--- src/rtl/notch_coeff_ctrl_pkg.sv ---
// notch_ctrl_pkg: shared constants and types for the notch coefficient
// controller (register offsets, reset coefficient sets, FSM state encoding,
// coefficient slot indices).
package notch_ctrl_pkg;

  // Number of coefficients per stage: {b0,b1,b2,a1,a2}
  localparam int N_COEFF = 5;

  // Coefficient slot indices; b0 occupies the MSBs of the packed vector
  localparam int B0 = 0;
  localparam int B1 = 1;
  localparam int B2 = 2;
  localparam int A1 = 3;
  localparam int A2 = 4;

  // Register byte offsets
  localparam logic [7:0] OFF_CTRL     = 8'h00;
  localparam logic [7:0] OFF_STATUS   = 8'h04;
  localparam logic [7:0] OFF_SETTLE   = 8'h08;
  localparam logic [7:0] OFF_S1_BASE  = 8'h10;
  localparam logic [7:0] OFF_S2_BASE  = 8'h30;
  localparam logic [7:0] OFF_RB1_BASE = 8'h50;
  localparam logic [7:0] OFF_RB2_BASE = 8'h70;

  // CTRL bit positions
  localparam int CTRL_COMMIT_BIT = 8;

  // Power-up coefficient sets (16-bit S16.14 words, {b0,b1,b2,a1,a2})
  localparam logic [79:0] STAGE1_RST_COEFF = {16'h4000, 16'h678E, 16'h4000, 16'h6502, 16'h3CE4};
  localparam logic [79:0] STAGE2_RST_COEFF = {16'h4000, 16'h4000, 16'h4000, 16'h3E6D, 16'h3CE4};

  // Commit sequencer states
  typedef enum logic [1:0] {
    IDLE    = 2'd0,
    PENDING = 2'd1,
    SETTLE  = 2'd2
  } notch_state_e;

endpackage

--- src/rtl/notch_coeff_ctrl_if.sv ---
// notch_coeff_ctrl_if: APB slave bus bundle for the notch coefficient
// controller. master drives the request, slave returns the response.
interface notch_coeff_ctrl_if #(
  parameter int ADDR_WIDTH = 8
);
  logic                  PSEL;
  logic                  PENABLE;
  logic                  PWRITE;
  logic [ADDR_WIDTH-1:0] PADDR;
  logic [31:0]           PWDATA;
  logic [31:0]           PRDATA;
  logic                  PREADY;
  logic                  PSLVERR;

  modport master (
    output PSEL, PENABLE, PWRITE, PADDR, PWDATA,
    input  PRDATA, PREADY, PSLVERR
  );

  modport slave (
    input  PSEL, PENABLE, PWRITE, PADDR, PWDATA,
    output PRDATA, PREADY, PSLVERR
  );
endinterface

--- src/rtl/notch_coeff_ctrl_bank.sv ---
// notch_coeff_bank: five shadow and five active coefficient registers for
// one notch stage. Shadows take single-word writes; load copies all shadows
// into the active set on one edge so the stage never sees a partial set.
module notch_coeff_bank
  import notch_ctrl_pkg::*;
#(
  parameter int                 WIDTH     = 16,
  parameter logic [5*WIDTH-1:0] RST_COEFF = '0
) (
  input  logic               CLK,
  input  logic               rst_n,
  input  logic               wr_en_i,
  input  logic [2:0]         wr_idx_i,
  input  logic [WIDTH-1:0]   wr_data_i,
  input  logic               load_i,
  output logic [5*WIDTH-1:0] active_o,
  output logic [5*WIDTH-1:0] shadow_o
);

  for (genvar gi = 0; gi < N_COEFF; gi++) begin : g_coeff
    localparam int LSB = (N_COEFF - 1 - gi) * WIDTH;

    logic [WIDTH-1:0] shadow_q;
    logic [WIDTH-1:0] active_q;

    // Shadow word: updated by an accepted software write to this slot
    always_ff @(posedge CLK or negedge rst_n) begin
      if (!rst_n) begin
        shadow_q <= RST_COEFF[LSB +: WIDTH];
      end else if (wr_en_i && (wr_idx_i == 3'(gi))) begin
        shadow_q <= wr_data_i;
      end
    end

    // Active word: takes the shadow value on the commit swap edge
    always_ff @(posedge CLK or negedge rst_n) begin
      if (!rst_n) begin
        active_q <= RST_COEFF[LSB +: WIDTH];
      end else if (load_i) begin
        active_q <= shadow_q;
      end
    end

    assign active_o[LSB +: WIDTH] = active_q;
    assign shadow_o[LSB +: WIDTH] = shadow_q;
  end

endmodule

--- src/rtl/notch_coeff_ctrl.sv ---
// notch_coeff_ctrl: APB-programmable coefficient/mode controller for the
// two-stage notch cascade. Holds CTRL/STATUS/SETTLE, the commit FSM and the
// settle counter; per-stage coefficients live in notch_coeff_bank.
// Optional build macro: NOTCH_ACTIVE_READBACK_EN adds read-only windows on
// the active coefficients at 0x50-0x60 (stage 1) and 0x70-0x80 (stage 2).
module notch_coeff_ctrl
  import notch_ctrl_pkg::*;
#(
  parameter int WIDTH      = 16,
  parameter int ADDR_WIDTH = 8,
  parameter int SETTLE_RST = 8
) (
  input  logic               CLK,
  input  logic               rst_n,
  notch_coeff_ctrl_if.slave  apb,
  input  logic               sample_valid,
  output logic [5*WIDTH-1:0] stage1_coeff,
  output logic [5*WIDTH-1:0] stage2_coeff,
  output logic [1:0]         stage_en,
  output logic [1:0]         stage_bypass,
  output logic               commit_done
);

  notch_state_e state_q, state_d;
  logic [7:0]   cnt_q, cnt_d;
  logic         commit_done_q;
  logic [1:0]   en_q;
  logic [1:0]   bypass_q;
  logic [7:0]   settle_q;
  logic         done_q;

  logic         acc, wr_acc, busy;
  logic         commit_req, sh_wr_ok, load, done_evt;
  logic [ADDR_WIDTH-1:0] addr_w;
  logic         hit_ctrl, hit_status, hit_settle, hit_s1, hit_s2, mapped;
  logic [2:0]   idx;
  logic         err;
  logic [31:0]  rdata;
  logic [5*WIDTH-1:0] s1_shadow, s2_shadow;
  logic [WIDTH-1:0]   s1_sh [N_COEFF];
  logic [WIDTH-1:0]   s2_sh [N_COEFF];
`ifdef NOTCH_ACTIVE_READBACK_EN
  logic               hit_rb1, hit_rb2;
  logic [WIDTH-1:0]   s1_act [N_COEFF];
  logic [WIDTH-1:0]   s2_act [N_COEFF];
`endif

  // Per-slot views of the packed coefficient vectors for the read mux
  for (genvar gi = 0; gi < N_COEFF; gi++) begin : g_view
    assign s1_sh[gi] = s1_shadow[(N_COEFF-1-gi)*WIDTH +: WIDTH];
    assign s2_sh[gi] = s2_shadow[(N_COEFF-1-gi)*WIDTH +: WIDTH];
`ifdef NOTCH_ACTIVE_READBACK_EN
    assign s1_act[gi] = stage1_coeff[(N_COEFF-1-gi)*WIDTH +: WIDTH];
    assign s2_act[gi] = stage2_coeff[(N_COEFF-1-gi)*WIDTH +: WIDTH];
`endif
  end

  assign acc        = apb.PSEL & apb.PENABLE;
  assign wr_acc     = acc & apb.PWRITE;
  assign busy       = (state_q != IDLE);
  // Shadow writes and COMMIT are refused while a commit is in flight
  assign commit_req = wr_acc & hit_ctrl & apb.PWDATA[CTRL_COMMIT_BIT] & ~busy;
  assign sh_wr_ok   = wr_acc & ~busy;

  // Address decode: word-aligned compare, low two address bits ignored
  always_comb begin
    addr_w     = {apb.PADDR[ADDR_WIDTH-1:2], 2'b00};
    hit_ctrl   = (addr_w == ADDR_WIDTH'(OFF_CTRL));
    hit_status = (addr_w == ADDR_WIDTH'(OFF_STATUS));
    hit_settle = (addr_w == ADDR_WIDTH'(OFF_SETTLE));
    hit_s1     = 1'b0;
    hit_s2     = 1'b0;
    idx        = '0;
`ifdef NOTCH_ACTIVE_READBACK_EN
    hit_rb1    = 1'b0;
    hit_rb2    = 1'b0;
`endif
    for (int i = 0; i < N_COEFF; i++) begin
      if (addr_w == ADDR_WIDTH'(OFF_S1_BASE) + ADDR_WIDTH'(4*i)) begin
        hit_s1 = 1'b1;
        idx    = 3'(i);
      end
      if (addr_w == ADDR_WIDTH'(OFF_S2_BASE) + ADDR_WIDTH'(4*i)) begin
        hit_s2 = 1'b1;
        idx    = 3'(i);
      end
`ifdef NOTCH_ACTIVE_READBACK_EN
      if (addr_w == ADDR_WIDTH'(OFF_RB1_BASE) + ADDR_WIDTH'(4*i)) begin
        hit_rb1 = 1'b1;
        idx     = 3'(i);
      end
      if (addr_w == ADDR_WIDTH'(OFF_RB2_BASE) + ADDR_WIDTH'(4*i)) begin
        hit_rb2 = 1'b1;
        idx     = 3'(i);
      end
`endif
    end
`ifdef NOTCH_ACTIVE_READBACK_EN
    mapped = hit_ctrl | hit_status | hit_settle | hit_s1 | hit_s2 | hit_rb1 | hit_rb2;
`else
    mapped = hit_ctrl | hit_status | hit_settle | hit_s1 | hit_s2;
`endif
  end

  // Error response: unmapped, refused while busy, or write to read-only window
  always_comb begin
    err = ~mapped;
    if (apb.PWRITE) begin
      if ((hit_s1 | hit_s2) && busy) err = 1'b1;
      if (hit_ctrl && apb.PWDATA[CTRL_COMMIT_BIT] && busy) err = 1'b1;
`ifdef NOTCH_ACTIVE_READBACK_EN
      if (hit_rb1 | hit_rb2) err = 1'b1;
`endif
    end
  end

  // Read data mux; COMMIT always reads back as 0
  always_comb begin
    rdata = '0;
    if (hit_ctrl) begin
      rdata[3:0] = {bypass_q, en_q};
    end else if (hit_status) begin
      rdata[1:0] = {done_q, busy};
    end else if (hit_settle) begin
      rdata[7:0] = settle_q;
    end else if (hit_s1) begin
      rdata[WIDTH-1:0] = s1_sh[idx];
    end else if (hit_s2) begin
      rdata[WIDTH-1:0] = s2_sh[idx];
`ifdef NOTCH_ACTIVE_READBACK_EN
    end else if (hit_rb1) begin
      rdata[WIDTH-1:0] = s1_act[idx];
    end else if (hit_rb2) begin
      rdata[WIDTH-1:0] = s2_act[idx];
`endif
    end
  end

  assign apb.PRDATA  = acc ? rdata : 32'h0;
  assign apb.PSLVERR = acc & err;
  assign apb.PREADY  = 1'b1;

  // CTRL, SETTLE and sticky done; a done set beats a same-edge clear
  always_ff @(posedge CLK or negedge rst_n) begin
    if (!rst_n) begin
      en_q     <= 2'b11;
      bypass_q <= 2'b00;
      settle_q <= 8'(SETTLE_RST);
      done_q   <= 1'b0;
    end else begin
      if (wr_acc && hit_ctrl) begin
        en_q     <= apb.PWDATA[1:0];
        bypass_q <= apb.PWDATA[3:2];
      end
      if (wr_acc && hit_settle) begin
        settle_q <= apb.PWDATA[7:0];
      end
      if (done_evt) begin
        done_q <= 1'b1;
      end else if (wr_acc && hit_status && apb.PWDATA[1]) begin
        done_q <= 1'b0;
      end
    end
  end

  // Commit FSM state, settle counter and the registered completion pulse
  always_ff @(posedge CLK or negedge rst_n) begin
    if (!rst_n) begin
      state_q       <= IDLE;
      cnt_q         <= '0;
      commit_done_q <= 1'b0;
    end else begin
      state_q       <= state_d;
      cnt_q         <= cnt_d;
      commit_done_q <= done_evt;
    end
  end

  // Commit FSM next state: wait for a strobe, swap, then mask the transient
  always_comb begin
    state_d  = state_q;
    cnt_d    = cnt_q;
    load     = 1'b0;
    done_evt = 1'b0;
    unique case (state_q)
      IDLE: begin
        if (commit_req) state_d = PENDING;
      end
      PENDING: begin
        if (sample_valid) begin
          load = 1'b1;
          if (settle_q != 8'd0) begin
            state_d = SETTLE;
            cnt_d   = settle_q;
          end else begin
            state_d  = IDLE;
            done_evt = 1'b1;
          end
        end
      end
      SETTLE: begin
        if (sample_valid) begin
          if (cnt_q == 8'd1) begin
            state_d  = IDLE;
            done_evt = 1'b1;
          end else begin
            cnt_d = cnt_q - 8'd1;
          end
        end
      end
      default: state_d = IDLE;
    endcase
  end

  notch_coeff_bank #(
    .WIDTH     (WIDTH),
    .RST_COEFF (STAGE1_RST_COEFF)
  ) u_bank1 (
    .CLK       (CLK),
    .rst_n     (rst_n),
    .wr_en_i   (sh_wr_ok & hit_s1),
    .wr_idx_i  (idx),
    .wr_data_i (apb.PWDATA[WIDTH-1:0]),
    .load_i    (load),
    .active_o  (stage1_coeff),
    .shadow_o  (s1_shadow)
  );

  notch_coeff_bank #(
    .WIDTH     (WIDTH),
    .RST_COEFF (STAGE2_RST_COEFF)
  ) u_bank2 (
    .CLK       (CLK),
    .rst_n     (rst_n),
    .wr_en_i   (sh_wr_ok & hit_s2),
    .wr_idx_i  (idx),
    .wr_data_i (apb.PWDATA[WIDTH-1:0]),
    .load_i    (load),
    .active_o  (stage2_coeff),
    .shadow_o  (s2_shadow)
  );

  assign stage_en     = en_q;
  assign stage_bypass = bypass_q | {2{state_q == SETTLE}};
  assign commit_done  = commit_done_q;

  // Address LSBs and upper write-data bits carry no information
  logic unused_apb;
  assign unused_apb = ^{apb.PADDR[1:0], apb.PWDATA[31:WIDTH]};

endmodule

--- src/flat_wrapper.sv ---
// flat-port wrapper written by rule: the top's interface ports become plain ports
module notch_coeff_ctrl_flat import notch_ctrl_pkg::*;
#(
  parameter int WIDTH      = 16,
  parameter int ADDR_WIDTH = 8,
  parameter int SETTLE_RST = 8
)
  (CLK, rst_n, sample_valid, stage1_coeff, stage2_coeff, stage_en, stage_bypass, commit_done, apb_PSEL, apb_PENABLE, apb_PWRITE, apb_PADDR, apb_PWDATA, apb_PRDATA, apb_PREADY, apb_PSLVERR);
  notch_coeff_ctrl_if #(.ADDR_WIDTH(ADDR_WIDTH)) apb_i ();
  input  logic CLK;
  input  logic rst_n;
  input  logic sample_valid;
  output logic [5*WIDTH-1:0] stage1_coeff;
  output logic [5*WIDTH-1:0] stage2_coeff;
  output logic [1:0] stage_en;
  output logic [1:0] stage_bypass;
  output logic commit_done;
  input wire logic [$bits(apb_i.PSEL)-1:0] apb_PSEL;
  input wire logic [$bits(apb_i.PENABLE)-1:0] apb_PENABLE;
  input wire logic [$bits(apb_i.PWRITE)-1:0] apb_PWRITE;
  input wire logic [$bits(apb_i.PADDR)-1:0] apb_PADDR;
  input wire logic [$bits(apb_i.PWDATA)-1:0] apb_PWDATA;
  output wire logic [$bits(apb_i.PRDATA)-1:0] apb_PRDATA;
  output wire logic [$bits(apb_i.PREADY)-1:0] apb_PREADY;
  output wire logic [$bits(apb_i.PSLVERR)-1:0] apb_PSLVERR;
  assign apb_i.PSEL = apb_PSEL;
  assign apb_i.PENABLE = apb_PENABLE;
  assign apb_i.PWRITE = apb_PWRITE;
  assign apb_i.PADDR = apb_PADDR;
  assign apb_i.PWDATA = apb_PWDATA;
  assign apb_PRDATA = apb_i.PRDATA;
  assign apb_PREADY = apb_i.PREADY;
  assign apb_PSLVERR = apb_i.PSLVERR;
  notch_coeff_ctrl #(.WIDTH(WIDTH), .ADDR_WIDTH(ADDR_WIDTH), .SETTLE_RST(SETTLE_RST)) u_core (.CLK(CLK), .rst_n(rst_n), .apb(apb_i), .sample_valid(sample_valid), .stage1_coeff(stage1_coeff), .stage2_coeff(stage2_coeff), .stage_en(stage_en), .stage_bypass(stage_bypass), .commit_done(commit_done));
endmodule
--- config.mk ---
export PLATFORM = asap7
export DESIGN_NAME = notch_coeff_ctrl_flat
export DESIGN_NICKNAME = d
export VERILOG_FILES = /design/src/rtl/notch_coeff_ctrl_pkg.sv /design/src/rtl/notch_coeff_ctrl_if.sv /design/src/rtl/notch_coeff_ctrl_bank.sv /design/src/rtl/notch_coeff_ctrl.sv /design/src/flat_wrapper.sv
export SDC_FILE = /design/constraint.sdc
export NUM_CORES = 1
export LEC_CHECK = 0
export CAP_MARGIN = 20
export CORE_ASPECT_RATIO = 0.5
export CORE_MARGIN = 2
export CORE_UTILIZATION = 35
export CORNER = BC
export CTS_BUF_LIST = BUFx2_ASAP7_75t_R BUFx4_ASAP7_75t_R BUFx8_ASAP7_75t_R
export DETAILED_ROUTE_END_ITERATION = 16
export DONT_BUFFER_PORTS = 1
export GPL_ROUTABILITY_DRIVEN = 1
export PLACE_DENSITY_LB_ADDON = 0.1
export SETUP_SLACK_MARGIN = 15.0
export SYNTH_ARGS = -nofsm -noshare
export SYNTH_HDL_FRONTEND = slang
export SYNTH_SLANG_ARGS = --single-unit
--- constraint.sdc ---
# times in ps, capacitances in fF
create_clock -name CLK -period 245 [get_ports CLK]
set_input_delay 24.5 -clock CLK [delete_from_list [all_inputs] [get_ports CLK]]
set_output_delay 24.5 -clock CLK [all_outputs]
set_load 1 [all_outputs]
# After elaboration in Yosys (flattened, before gate mapping)
# Index checks and enable logic that the tools add are counted.
# op_classes
bitwise,18
add_sub_neg,1
multipliers,0
order_cmp,1
eq_ne,25
div,0
n_reduce_logical,26
shift,0
mux,56
# op_table
op,n
$mux W16,7
$bmux W16 S3,2
$mux W8,6
$eq A6 B4 Y1 const B,5
$eq A6 B3 Y1 const B,4
$mux W1,23
$mux W2,10
$logic_and A1 B1 Y1,17
$pmux W8 S2,1
$mux W14,1
$mux W12,1
$and A1 B1 Y1,9
$eq A8 B1 Y1 const B,1
$reduce_bool A8 Y1,1
$sub A8 B1 Y8 const B,1
$eq A3 B2 Y1 const B,2
$eq A6 B1 Y1 const B,1
$eq A6 B2 Y1 const B,1
$eq A6 B5 Y1 const B,1
$logic_not A6 Y1,1
$mux W3,2
$ne A2 B1 Y1 const B,3
$ne A2 B2 Y1 const B,3
$pmux W2 S3,1
16 further kinds,23
# totals
latch_bits,0
mem_bits_ro,0
mem_bits_rw,0
reg_bits,344
out_inout_bits,199
n_memories,0
input_bits,46
word_cells,154

# Logic depth before layout (Yosys ltp)
# Gate-level depths: netlist of the first run.
# depth
depth_word,19
ltp_mapped,9
mapped_depth_nobuf,6

# Modules after synthesis
# From an unflattened synthesis of the first run, not the netlist that was laid out.
# unflattened
hier_cells,1881
hier_area_um2,258.678
# by_module_without_submodules
module,cells_per_inst,seq_area_each_um2,area_per_inst_um2,instances
notch_coeff_bank,702,60.653,104.087,2
notch_coeff_ctrl,477,9.098,50.505,1

# Worst setup path before layout of the first run
# Ideal clock, no wire load.
# synth_timing
path_type,register -> register
startpoint,reg u_core.cnt_q[2]
endpoint,reg u_core.cnt_q[4]
required_time_ps,230.1
path_buffers,1
setup_time_ps,14.9
stages_incl_launch_ff,8
period_less_slack_ps,214.0
arrival_ps,199.0
setup_slack_ps,31.0
cell_sequence,DFFASRHQNx1 -> AND4x1 -> AND5x1 -> NOR2x1 -> OA21x2 -> BUFx2 -> OAI21x1 -> AO32x1
# synth_between
elab_chain_len,4
word_cells_on_any_way,7
classes_between,add/sub: 1; eq/ne: 2; mux: 3; reduce/logical: 1
# synth_lines
element,line,rtl
from (decl),notch_coeff_ctrl.sv:25,"logic [7:0] cnt_q, cnt_d;"
from (signal assigned),notch_coeff_ctrl.sv:174,cnt_q <= cnt_d;
$sub A8 B1 Y8,notch_coeff_ctrl.sv:207,cnt_d = cnt_q - 8'd1;
$mux W8,notch_coeff_ctrl.sv:203,if (cnt_q == 8'd1) begin
$mux W8,notch_coeff_ctrl.sv:202,if (sample_valid) begin
$pmux W8 S2,notch_coeff_ctrl.sv:185,unique case (state_q)
# Parallel ways exist; a longest one is shown, timed or not. The select of a mux whose other input is x is not followed.
# A chain may end at the register's enable or synchronous reset.

# Final worst setup path of the first run
# layout_timing
startpoint,in apb_PADDR[3]
endpoint,out apb_PRDATA[15]
# layout_between
elab_chain_len,19
word_cells_on_any_way,44
classes_between,eq/ne: 12; mux: 30; bitwise: 1; reduce/logical: 1
# layout_lines
element,line,rtl
from (decl),flat_wrapper.sv:21,input wire logic [$bits(apb_i.PADDR)-1:0] apb_PADDR;
$eq A6 B3 Y1,notch_coeff_ctrl.sv:79,if (addr_w == ADDR_WIDTH'(OFF_S1_BASE) + ADDR_WIDTH'(4*i)) begin
$mux W1,notch_coeff_ctrl.sv:79,
$mux W1,notch_coeff_ctrl.sv:83,if (addr_w == ADDR_WIDTH'(OFF_S2_BASE) + ADDR_WIDTH'(4*i)) begin
$mux W2,notch_coeff_ctrl.sv:79,
$mux W2,notch_coeff_ctrl.sv:83,
$mux W2,notch_coeff_ctrl.sv:79,
$mux W2,notch_coeff_ctrl.sv:83,
$mux W3,notch_coeff_ctrl.sv:79,
[... 2 more ...],--,
$bmux W16 S3,notch_coeff_ctrl.sv:129,rdata[WIDTH-1:0] = s2_sh[idx];
$mux W16 (implied by the code) (2 in series),notch_coeff_ctrl.sv:129,
$mux W16,notch_coeff_ctrl.sv:128,end else if (hit_s2) begin
$mux W16,notch_coeff_ctrl.sv:126,end else if (hit_s1) begin
$mux W8,notch_coeff_ctrl.sv:124,end else if (hit_settle) begin
$mux W14,notch_coeff_ctrl.sv:122,end else if (hit_status) begin
$mux W12 *,notch_coeff_ctrl.sv:120,if (hit_ctrl) begin
$mux W16 *,notch_coeff_ctrl.sv:139,assign apb.PRDATA = acc ? rdata : 32'h0;
to (decl),flat_wrapper.sv:23,output wire logic [$bits(apb_i.PRDATA)-1:0] apb_PRDATA;
# Every way passes the cells marked *; elsewhere a longest branch is shown, timed or not. The select of a mux whose other input is x is not followed.

==> impl_metrics.env, run 1 <==
export IMPL_status="complete, but fails checks"
export IMPL_violations="negative setup slack"
export IMPL_worst_path_buf_inv=3
export IMPL_yosysSeqAreaShare=0.536
export IMPL_initial_core_util=0.356
export IMPL_synth_area_um2=243
export IMPL_tightest_slew_ps=282
export IMPL_grt_max_degree=176
export IMPL_clk_latency_ps=65
export IMPL_nNetsFinal=2137
export IMPL_finalSetupViolCount=2
export IMPL_grt_pass1_wl_um=10100
export IMPL_place_ws_ps=17.3
export IMPL_die_h_um=22.6
export IMPL_io_pins=245
export IMPL_slew_violations=0
export IMPL_wirelength_um=7280
export IMPL_max_slew_margin=0.120
export IMPL_drive_gt1_frac=0.249
export IMPL_cp_slowest_cell="OA211x2"
export IMPL_core_rowCount=68
export IMPL_worstHoldPathType="in -> reg"
export IMPL_clkSlewWorstSetupHoldPaths_ps=12
export IMPL_critPathLaunch="apb_PADDR[3]"
export IMPL_m3_length_um=3200
export IMPL_ys_async_sr_fraction=1.00
export IMPL_holdWs_ps=4.54
export IMPL_routedWlPerCell_um=3.18
export IMPL_cts_root_buf="BUFx8"
export IMPL_dominantRegCellSynth="DFFASRHQNx1"
export IMPL_portBuffers=0
export IMPL_cap_violations=0
export IMPL_ys_types=38
export IMPL_yosys_area_top_type_share=0.536
export IMPL_path_max_fanout=37
export IMPL_cts_tree="built"
export IMPL_core_area_um2=683
export IMPL_dr_first_iter_drc_count=555
export IMPL_grt_usage=0.0895
export IMPL_n_fill_cell=3581
export IMPL_num_antenna_cells=0
export IMPL_synthCells=1654
export IMPL_area_growth_syn_to_layout_pct=15.2
export IMPL_p_leak_nw=151
export IMPL_path_delay_family="compound AO/OA/AOI/OAI gates"
export IMPL_ir_worst_vdd_mv=4.15
export IMPL_wl_m4_um=713
export IMPL_dieArea_um2=934
export IMPL_r2r_start="u_core.state_q[1]"
export IMPL_clock_sinks=344
export IMPL_regArea_um2=130
export IMPL_critPathLaunchType="primary input"
export IMPL_fmax_mhz=4030
export IMPL_ant_nets=0
export IMPL_rsz0062_at_grt="yes"
export IMPL_cp_required_ps=221
export IMPL_max_stage_delay_ps=36
export IMPL_netlist_top_cells_area="DFFASRHQNx1 (54%), OA21x2 (9.1%), AO21x1 (7.5%)"
export IMPL_synth_common_cells="DFFASRHQNx1 (344), OA21x2 (217), AO21x1 (208)"
export IMPL_multi_input_area_um2=93.6
export IMPL_clock_skew_ps=4.16
export IMPL_synth_most_common_cell="DFFASRHQNx1"
export IMPL_drtPass1Iterations=4
export IMPL_critPathKind="in -> out"
export IMPL_layout_setup_ws_ps=-3.23
export IMPL_place_gp_congestion=0.568
export IMPL_fin_crit_ps=248
export IMPL_holdCritStartpoint="apb_PWDATA[14]"
export IMPL_cts_max_level=2
export IMPL_period_share=1.01
export IMPL_cts_buffers=39
export IMPL_syn_area_per_cell_um2=0.147
export IMPL_die_x_um=41.3
export IMPL_gr_total_overflow=0
export IMPL_fin_util=0.410
export IMPL_ys_ff_latch=344
export IMPL_vias=17721
export IMPL_powerDensity_nw_per_um2=14800
export IMPL_drc=0
export IMPL_p_total_mw=4.14
export IMPL_m2Wirelength_um=3040
export IMPL_crit_arrival_ps=224
export IMPL_post_dp_hpwl_um=5130
export IMPL_hold_viol=0
export IMPL_path_cells="INVx1 -> OR3x1 -> BUFx3 -> OA211x2 -> OA21x2 -> OA33x2 -> INVx2"
export IMPL_ctsLongestPathBuffers=3
export IMPL_grt_pass1_vias=14306
export IMPL_vias_per_cell=7.75
export IMPL_yosys_warnings=1
export IMPL_yosys_area_top_type="DFFASRHQNx1"
export IMPL_cp_end_kind="output port"
==> tightest hold or removal path, stage by stage <==
cell and delay [ps]:
BUFx2 11, BUFx2 22, AO21x1 22
==> sequential cells by signal, indices dropped and copies added (netlist names) <==
| name | cells |
|---|---|
| u_core.u_bank1.g_coeff.active_q | 80 |
| u_core.u_bank1.g_coeff.shadow_q | 80 |
| u_core.u_bank2.g_coeff.active_q | 80 |
| u_core.bypass_q | 2 |
| u_core.state_q | 2 |
| u_core.stage_en | 2 |
| u_core.cnt_q | 8 |
| u_core.commit_done | 1 |
| u_core.done_q | 1 |
| u_core.u_bank2.g_coeff.shadow_q | 80 |
| u_core.settle_q | 8 |
==> kinds of logic after synthesis <==
family	synth area share
AOI/OAI and AO/OA	0.214
DFF	0.536
other	0.000360
and+or+nand+nor	0.169
buffers and inverters	0.0798
xor gates and xnor gates	0.000660
==> layout by cell type, fill, tap and decap left out, drive strengths merged, types with 4 or more instances in the layout <==
cell type / Yosys / layout
INV: 189 / 195
TIELO: 1 / 16
TIEHI: 1 / 345
AOI21: 6 / 6
NAND3: 4 / 4
NOR2: 168 / 168
BUF: 142 / 239
AO32: 28 / 28
AND3: 25 / 25
OA211: 20 / 20
OAI22: 5 / 5
AO21: 208 / 208
AND2: 7 / 7
OR2: 12 / 12
OR4: 6 / 6
OA33: 5 / 5
NAND2: 186 / 186
OA21: 217 / 217
OR3: 35 / 35
DFFASRHQN: 344 / 344
AND4: 15 / 15
AO221: 14 / 14
OAI21: 4 / 4
==> where the power goes <==
| part | internal (mW) | leakage (nW) | switching [mW] |
|---|---|---|---|
| clock network | 0.913 | 7.75 | 0.773 |
| logic | 0.283 | 104 | 0.329 |
| registers | 1.74 | 39.8 | 0.0990 |
| total | 2.94 | 151 | 1.20 |
==> final cells by class <==
| type | count | share of cell area |
|---|---|---|
| tie cells | 361 | 0.0564 |
| clock buffers | 60 | 0.0320 |
| multi-input cells | 977 | 0.334 |
| inverters | 189 | 0.0298 |
| repair buffers | 179 | 0.0626 |
| clock inverters | 6 | 0.00141 |
| well taps | 171 | 0.0178 |
| flip-flops and latches | 344 | 0.466 |
==> stage by stage <==
step                instances  cell area, µm²  setup TNS (ps)
floorplan                2013             259               0
global route             2287             280           -32.7
detailed placement       2105             260               0
finish                   2287             280           -5.78
CTS                      2277             278           -8.45
global placement         2105             260               0
==> routing by layer <==
| metal | up-vias | part of all wire | track usage |
|---|---|---|---|
| M6 | 0 | 0 | 0 |
| M1 | 5929 | - | - |
| M3 | 1117 | 0.44 | 0.165 |
| M7 | - | 0 | 0 |
| M5 | 0 | 0.044 | 0.0210 |
| M2 | 10419 | 0.42 | 0.225 |
| M4 | 256 | 0.098 | 0.0279 |
==> worst paths after layout <==
path | cells after the start | slack, ps | to
max reg2reg | 5 | 23 | u_core.u_bank2.g_coeff[2].active_q[1]
min reg2reg | 1 | 40 | u_core.cnt_q[7]
max | 7 | -3 | apb_PRDATA[15]
min in group asynchronous | 5 | 16 | u_core.u_bank1.g_coeff[2].active_q[13]
max in group asynchronous | 6 | 15 | u_core.u_bank2.g_coeff[4].active_q[6]
min | 3 | 5 | u_core.u_bank1.g_coeff[1].shadow_q[14]
==> repair_timing <==
action	4_1_cts	5_1_grt
hold buffers	67	0
hold endpoints to repair	299	0
setup buffers	39	7
setup endpoints to repair	15	54
resized for setup	5	3
cloned	0	1
pin swaps	25	9
No activity file was read; power rests on OpenSTA's default activity.
==> run 2, diff against run 1 <==
CELL_PAD_IN_SITES_DETAIL_PLACEMENT = 0   (was unset)
CELL_PAD_IN_SITES_GLOBAL_PLACEMENT = 2   (was unset)
==> impl_metrics.env, run 2 (synthesis results as in run 1) <==
export IMPL_rsz0062_at_grt="yes"
export IMPL_multi_input_area_um2=93.4
export IMPL_p_leak_nw=152
export IMPL_worstHoldPathType="in -> reg"
export IMPL_core_rowCount=68
export IMPL_place_ws_ps=22.7
export IMPL_clkSlewWorstSetupHoldPaths_ps=13
export IMPL_dieArea_um2=934
export IMPL_die_x_um=41.3
export IMPL_grt_max_degree=185
export IMPL_clock_sinks=344
export IMPL_gr_total_overflow=0
export IMPL_die_h_um=22.6
export IMPL_critPathLaunchType="primary input"
export IMPL_min_to="u_core.u_bank1.g_coeff[4].shadow_q[14]"
export IMPL_drtPass1Iterations=4
export IMPL_cts_root_buf="BUFx8"
export IMPL_critPathKind="in -> async"
export IMPL_r2r_start="u_core.state_q[1]"
export IMPL_hold_depth=3
export IMPL_clk_latency_ps=67
export IMPL_grt_pass1_wl_um=10200
export IMPL_period_share=1.03
export IMPL_reg2reg_to="u_core.u_bank2.g_coeff[4].shadow_q[13]"
export IMPL_max_slew_margin=0.0934
export IMPL_hold_viol=0
export IMPL_dp_cells=2103
export IMPL_cts_buffers=38
export IMPL_final_cells=2298
export IMPL_drc=0
export IMPL_status="complete, but fails checks"
export IMPL_r2r_cells=7
export IMPL_num_antenna_cells=0
export IMPL_portBuffers=0
export IMPL_vias=17462
export IMPL_ant_nets=0
export IMPL_layout_setup_ws_ps=-7.81
export IMPL_io_pins=245
export IMPL_p_total_mw=4.19
export IMPL_crit_arrival_ps=288
export IMPL_place_gp_congestion=0.570
export IMPL_n_fill_cell=3594
export IMPL_cts_max_level=2
export IMPL_path_max_fanout=82
export IMPL_cp_required_ps=280
export IMPL_cp_end_kind="asynchronous set/reset pin"
export IMPL_clock_skew_ps=4.30
export IMPL_initial_core_util=0.356
export IMPL_core_area_um2=683
export IMPL_ir_worst_vdd_mv=4.40
export IMPL_fin_util=0.411
export IMPL_grt_pass1_vias=14247
export IMPL_regArea_um2=130
export IMPL_wirelength_um=7430
export IMPL_holdCritStartpoint="apb_PWDATA[14]"
export IMPL_final_cell_mix="TIEHIx1 (345), DFFASRHQNx1 (344), OA21x2 (217)"
export IMPL_vias_per_cell=7.60
export IMPL_powerDensity_nw_per_um2=14900
export IMPL_reg2reg_slack_ps=24
export IMPL_finalSetupViolCount=17
export IMPL_cts_tree="built"
export IMPL_final_setup_tns_ps=-72.7
export IMPL_dr_first_iter_drc_count=560
export IMPL_fmax_mhz=3960
export IMPL_violations="negative setup slack"
export IMPL_tightest_slew_ps=290
export IMPL_grt_usage=0.0915
export IMPL_area_growth_syn_to_layout_pct=15.5
export IMPL_cap_violations=0
export IMPL_nNetsFinal=2148
export IMPL_slew_violations=0
export IMPL_fin_crit_ps=253
export IMPL_drive_gt1_frac=0.254
export IMPL_ctsLongestPathBuffers=3
export IMPL_routedWlPerCell_um=3.23
export IMPL_layout_commonest_cell="TIEHIx1"
export IMPL_post_dp_hpwl_um=5230
run 2: changes by cell type in the layout (fill, tap and decap cells not counted), sizes merged:
cell / change
INV: -1
BUF: +12
run 2: critical path, stage by stage:
cell	delay [ps]
BUFx2	10
BUFx2	12
BUFx2	12
BUFx2	20
BUFx24	24
BUFx16f	38
run 2: worst max path at each step:
| stage | start | endpoint | slack (ps) | depth (start not counted) |
|---|---|---|---|---|
| 2_1_floorplan | u_core.cnt_q[2] | u_core.cnt_q[4] | 31 | 7 |
| 3_3_place_gp | apb_PADDR[6] | apb_PRDATA[2] | 22 | 6 |
| 3_5_place_dp | apb_PADDR[6] | apb_PRDATA[2] | 23 | 6 |
| 4_1_cts | u_core.u_bank2.g_coeff[1].shadow_q[10] | apb_PRDATA[10] | -2 | 5 |
| 5_1_grt | u_core.u_bank2.g_coeff[1].shadow_q[10] | apb_PRDATA[10] | -6 | 5 |
| 6_report | rst_n | u_core.u_bank1.g_coeff[4].shadow_q[12] | -8 | 6 |
run 2: per-stage QoR:
stage,hold slack [ps],area (µm²)
global placement,4.82,260
detailed placement,4.53,260
global route,0.344,281
floorplan,-1.29,259
CTS,0.395,279
finish,2.62,281
run 2: power by group:
group | total, mW | switching (mW) | internal (mW)
logic | 0.607 | 0.323 | 0.284
clock network | 1.74 | 0.777 | 0.963
registers | 1.84 | 0.104 | 1.74
run 2: cell type report:
type | instances | area share
Tie cell | 361 | 0.0562
Clock buffer | 60 | 0.0334
Sequential cell | 344 | 0.464
Timing Repair Buffer | 191 | 0.0649
Tap cell | 171 | 0.0178
Inverter | 189 | 0.0297
Clock inverter | 5 | 0.00109
Multi-Input combinational cell | 977 | 0.333
run 2: repair_timing:
item                                    in CTS  in global routing
setup buffers                               45                 11
gates resized for setup                      5                  4
hold buffers                                71                  0
hold endpoints to repair                   366                  0
endpoints found under the setup margin      15                 68
pin swaps                                   31                 23
cloned                                       0                  1
run 2: metal layers:
layer | GRT usage | vias up | part of all wire | routed length [µm]
M6 | 0 | 0 | 0.00027 | 2
M2 | 0.237 | 10252 | 0.43 | 3210
M1 | - | 5951 | - | -
M4 | 0.0317 | 228 | 0.099 | 734
M5 | 0.0181 | 4 | 0.036 | 265
M3 | 0.164 | 1027 | 0.43 | 3210
M7 | 0 | - | 0 | 0
==> run 3, diff against run 2 <==
clock period = 240 ps   (was 245 ps; I/O delays follow)
==> impl_metrics.env, run 3 (synthesis results as in run 1) <==
export IMPL_vias_per_cell=7.60
export IMPL_drtPass1Iterations=4
export IMPL_crit_arrival_ps=223
export IMPL_powerDensity_nw_per_um2=15000
export IMPL_final_cell_mix="TIEHIx1 (345), DFFASRHQNx1 (344), OA21x2 (217)"
export IMPL_grt_pass1_wl_um=10200
export IMPL_post_dp_hpwl_um=5230
export IMPL_r2r_cells=6
export IMPL_dr_first_iter_drc_count=439
export IMPL_grt_usage=0.0919
export IMPL_path_max_fanout=2
export IMPL_final_setup_tns_ps=-70.8
export IMPL_dieArea_um2=934
export IMPL_ir_worst_vdd_mv=4.43
export IMPL_cts_root_buf="BUFx8"
export IMPL_num_antenna_cells=0
export IMPL_clock_sinks=344
export IMPL_io_pins=245
export IMPL_cts_buffers=39
export IMPL_dp_cells=2105
export IMPL_clkSlewWorstSetupHoldPaths_ps=12
export IMPL_cp_end_kind="output port"
export IMPL_violations="max-slew violations, negative setup slack"
export IMPL_hold_viol=0
export IMPL_rsz0062_at_grt="yes"
export IMPL_clk_latency_ps=64
export IMPL_reg2reg_slack_ps=22
export IMPL_crit_path_end="apb_PRDATA[10]"
export IMPL_drive_gt1_frac=0.256
export IMPL_critPathKind="reg -> out"
export IMPL_clock_skew_ps=3.70
export IMPL_ant_nets=0
export IMPL_final_cells=2297
export IMPL_routedWlPerCell_um=3.25
export IMPL_p_total_mw=4.21
export IMPL_status="complete, but fails checks"
export IMPL_gr_total_overflow=0
export IMPL_critPathLaunchType="flop"
export IMPL_max_slew_margin=-0.195
export IMPL_tightest_slew_ps=383
export IMPL_worstHoldPathType="in -> reg"
export IMPL_fin_util=0.412
export IMPL_cts_max_level=2
export IMPL_place_gp_congestion=0.574
export IMPL_fin_area_um2=281
export IMPL_core_area_um2=683
export IMPL_die_h_um=22.6
export IMPL_vias=17450
export IMPL_p_leak_nw=152
export IMPL_critPathLaunch="u_core.u_bank2.g_coeff[1].shadow_q[10]"
export IMPL_cts_tree="built"
export IMPL_reg2reg_to="u_core.cnt_q[7]"
export IMPL_ctsLongestPathBuffers=3
export IMPL_grt_pass1_vias=14300
export IMPL_dpl_cell_area_um2=260
export IMPL_area_growth_syn_to_layout_pct=15.6
export IMPL_nNetsFinal=2154
export IMPL_wirelength_um=7470
export IMPL_drc=0
export IMPL_layout_setup_ws_ps=-7.48
export IMPL_fin_crit_ps=247
export IMPL_r2r_start="u_core.cnt_q[5]"
export IMPL_portBuffers=0
export IMPL_finalSetupViolCount=28
export IMPL_slew_violations=51
export IMPL_initial_core_util=0.356
export IMPL_fmax_mhz=4040
export IMPL_cp_required_ps=216
export IMPL_period_share=1.03
export IMPL_grt_max_degree=185
export IMPL_die_x_um=41.3
export IMPL_core_rowCount=68
export IMPL_layout_commonest_cell="TIEHIx1"
export IMPL_cap_violations=0
export IMPL_n_fill_cell=3546
run 3: changes by cell type in the layout (fill, tap and decap cells not counted), sizes merged:
cell,before,now
INV,194,192
BUF,251,252
run 3: critical path: stages (launching register included):
cell         delay [ps]
DFFASRHQNx1          46
OR3x1                23
OA211x2              29
AO221x1              28
AO21x1               19
AOI21x1              12
run 3: report_power, final:
part / switching, mW / internal [mW] / total, mW
registers: 0.105 / 1.78 / 1.88
logic: 0.335 / 0.295 / 0.630
clock network: 0.780 / 0.920 / 1.70
total: 1.22 / 2.99 / 4.21
run 3: worst min path at each step:
stage / start / end / slack, ps / depth (start not counted)
5_1_grt: apb_PWDATA[9] / u_core.u_bank2.g_coeff[4].shadow_q[9] / 3 / 3
4_1_cts: apb_PWDATA[9] / u_core.u_bank2.g_coeff[4].shadow_q[9] / 0.2 / 3
3_5_place_dp: rst_n / u_core.u_bank1.g_coeff[3].active_q[8] / 5 / 0
2_1_floorplan: rst_n / u_core.settle_q[3] / -2 / 0
3_3_place_gp: rst_n / u_core.u_bank1.g_coeff[3].active_q[8] / 5 / 0
6_report: apb_PWDATA[14] / u_core.u_bank2.g_coeff[4].shadow_q[14] / 5 / 3
run 3: metrics by stage:
stage | worst slack [ps] | hold WS (ps)
final | -7.48 | 5.26
after global routing | -17.5 | 2.51
after CTS | -13.3 | 0.188
after detailed placement | 16.0 | 5.42
after global placement | 15.5 | 4.83
after floorplan | 26.0 | -1.79
run 3: per-layer routing:
metal  global-route usage  routed length (µm)
M2                  0.235                3210
M3                  0.165                3220
M4                 0.0344                 772
M5                 0.0172                 260
M6                      0                   0
M7                      0                   0
run 3: final cells by class:
type	count	area [µm²]	area share
sequential	344	130	0.464
multi-input combinational	977	93.5	0.332
timing repair buffer	196	19.2	0.0682
tie	361	15.8	0.0562
clock buffer	56	8.78	0.0312
inverter	189	8.35	0.0297
tap	171	4.99	0.0177
clock inverter	3	0.190	0.000674
run 3: repair_timing:
action                     in CTS  in global routing
gates cloned                    0                  2
setup buffers                  50                  6
pin swaps                      40                 28
hold endpoints to repair      342                  0
hold buffers                   72                  0
resized for setup               9                  6
setup endpoints to repair      15                 35
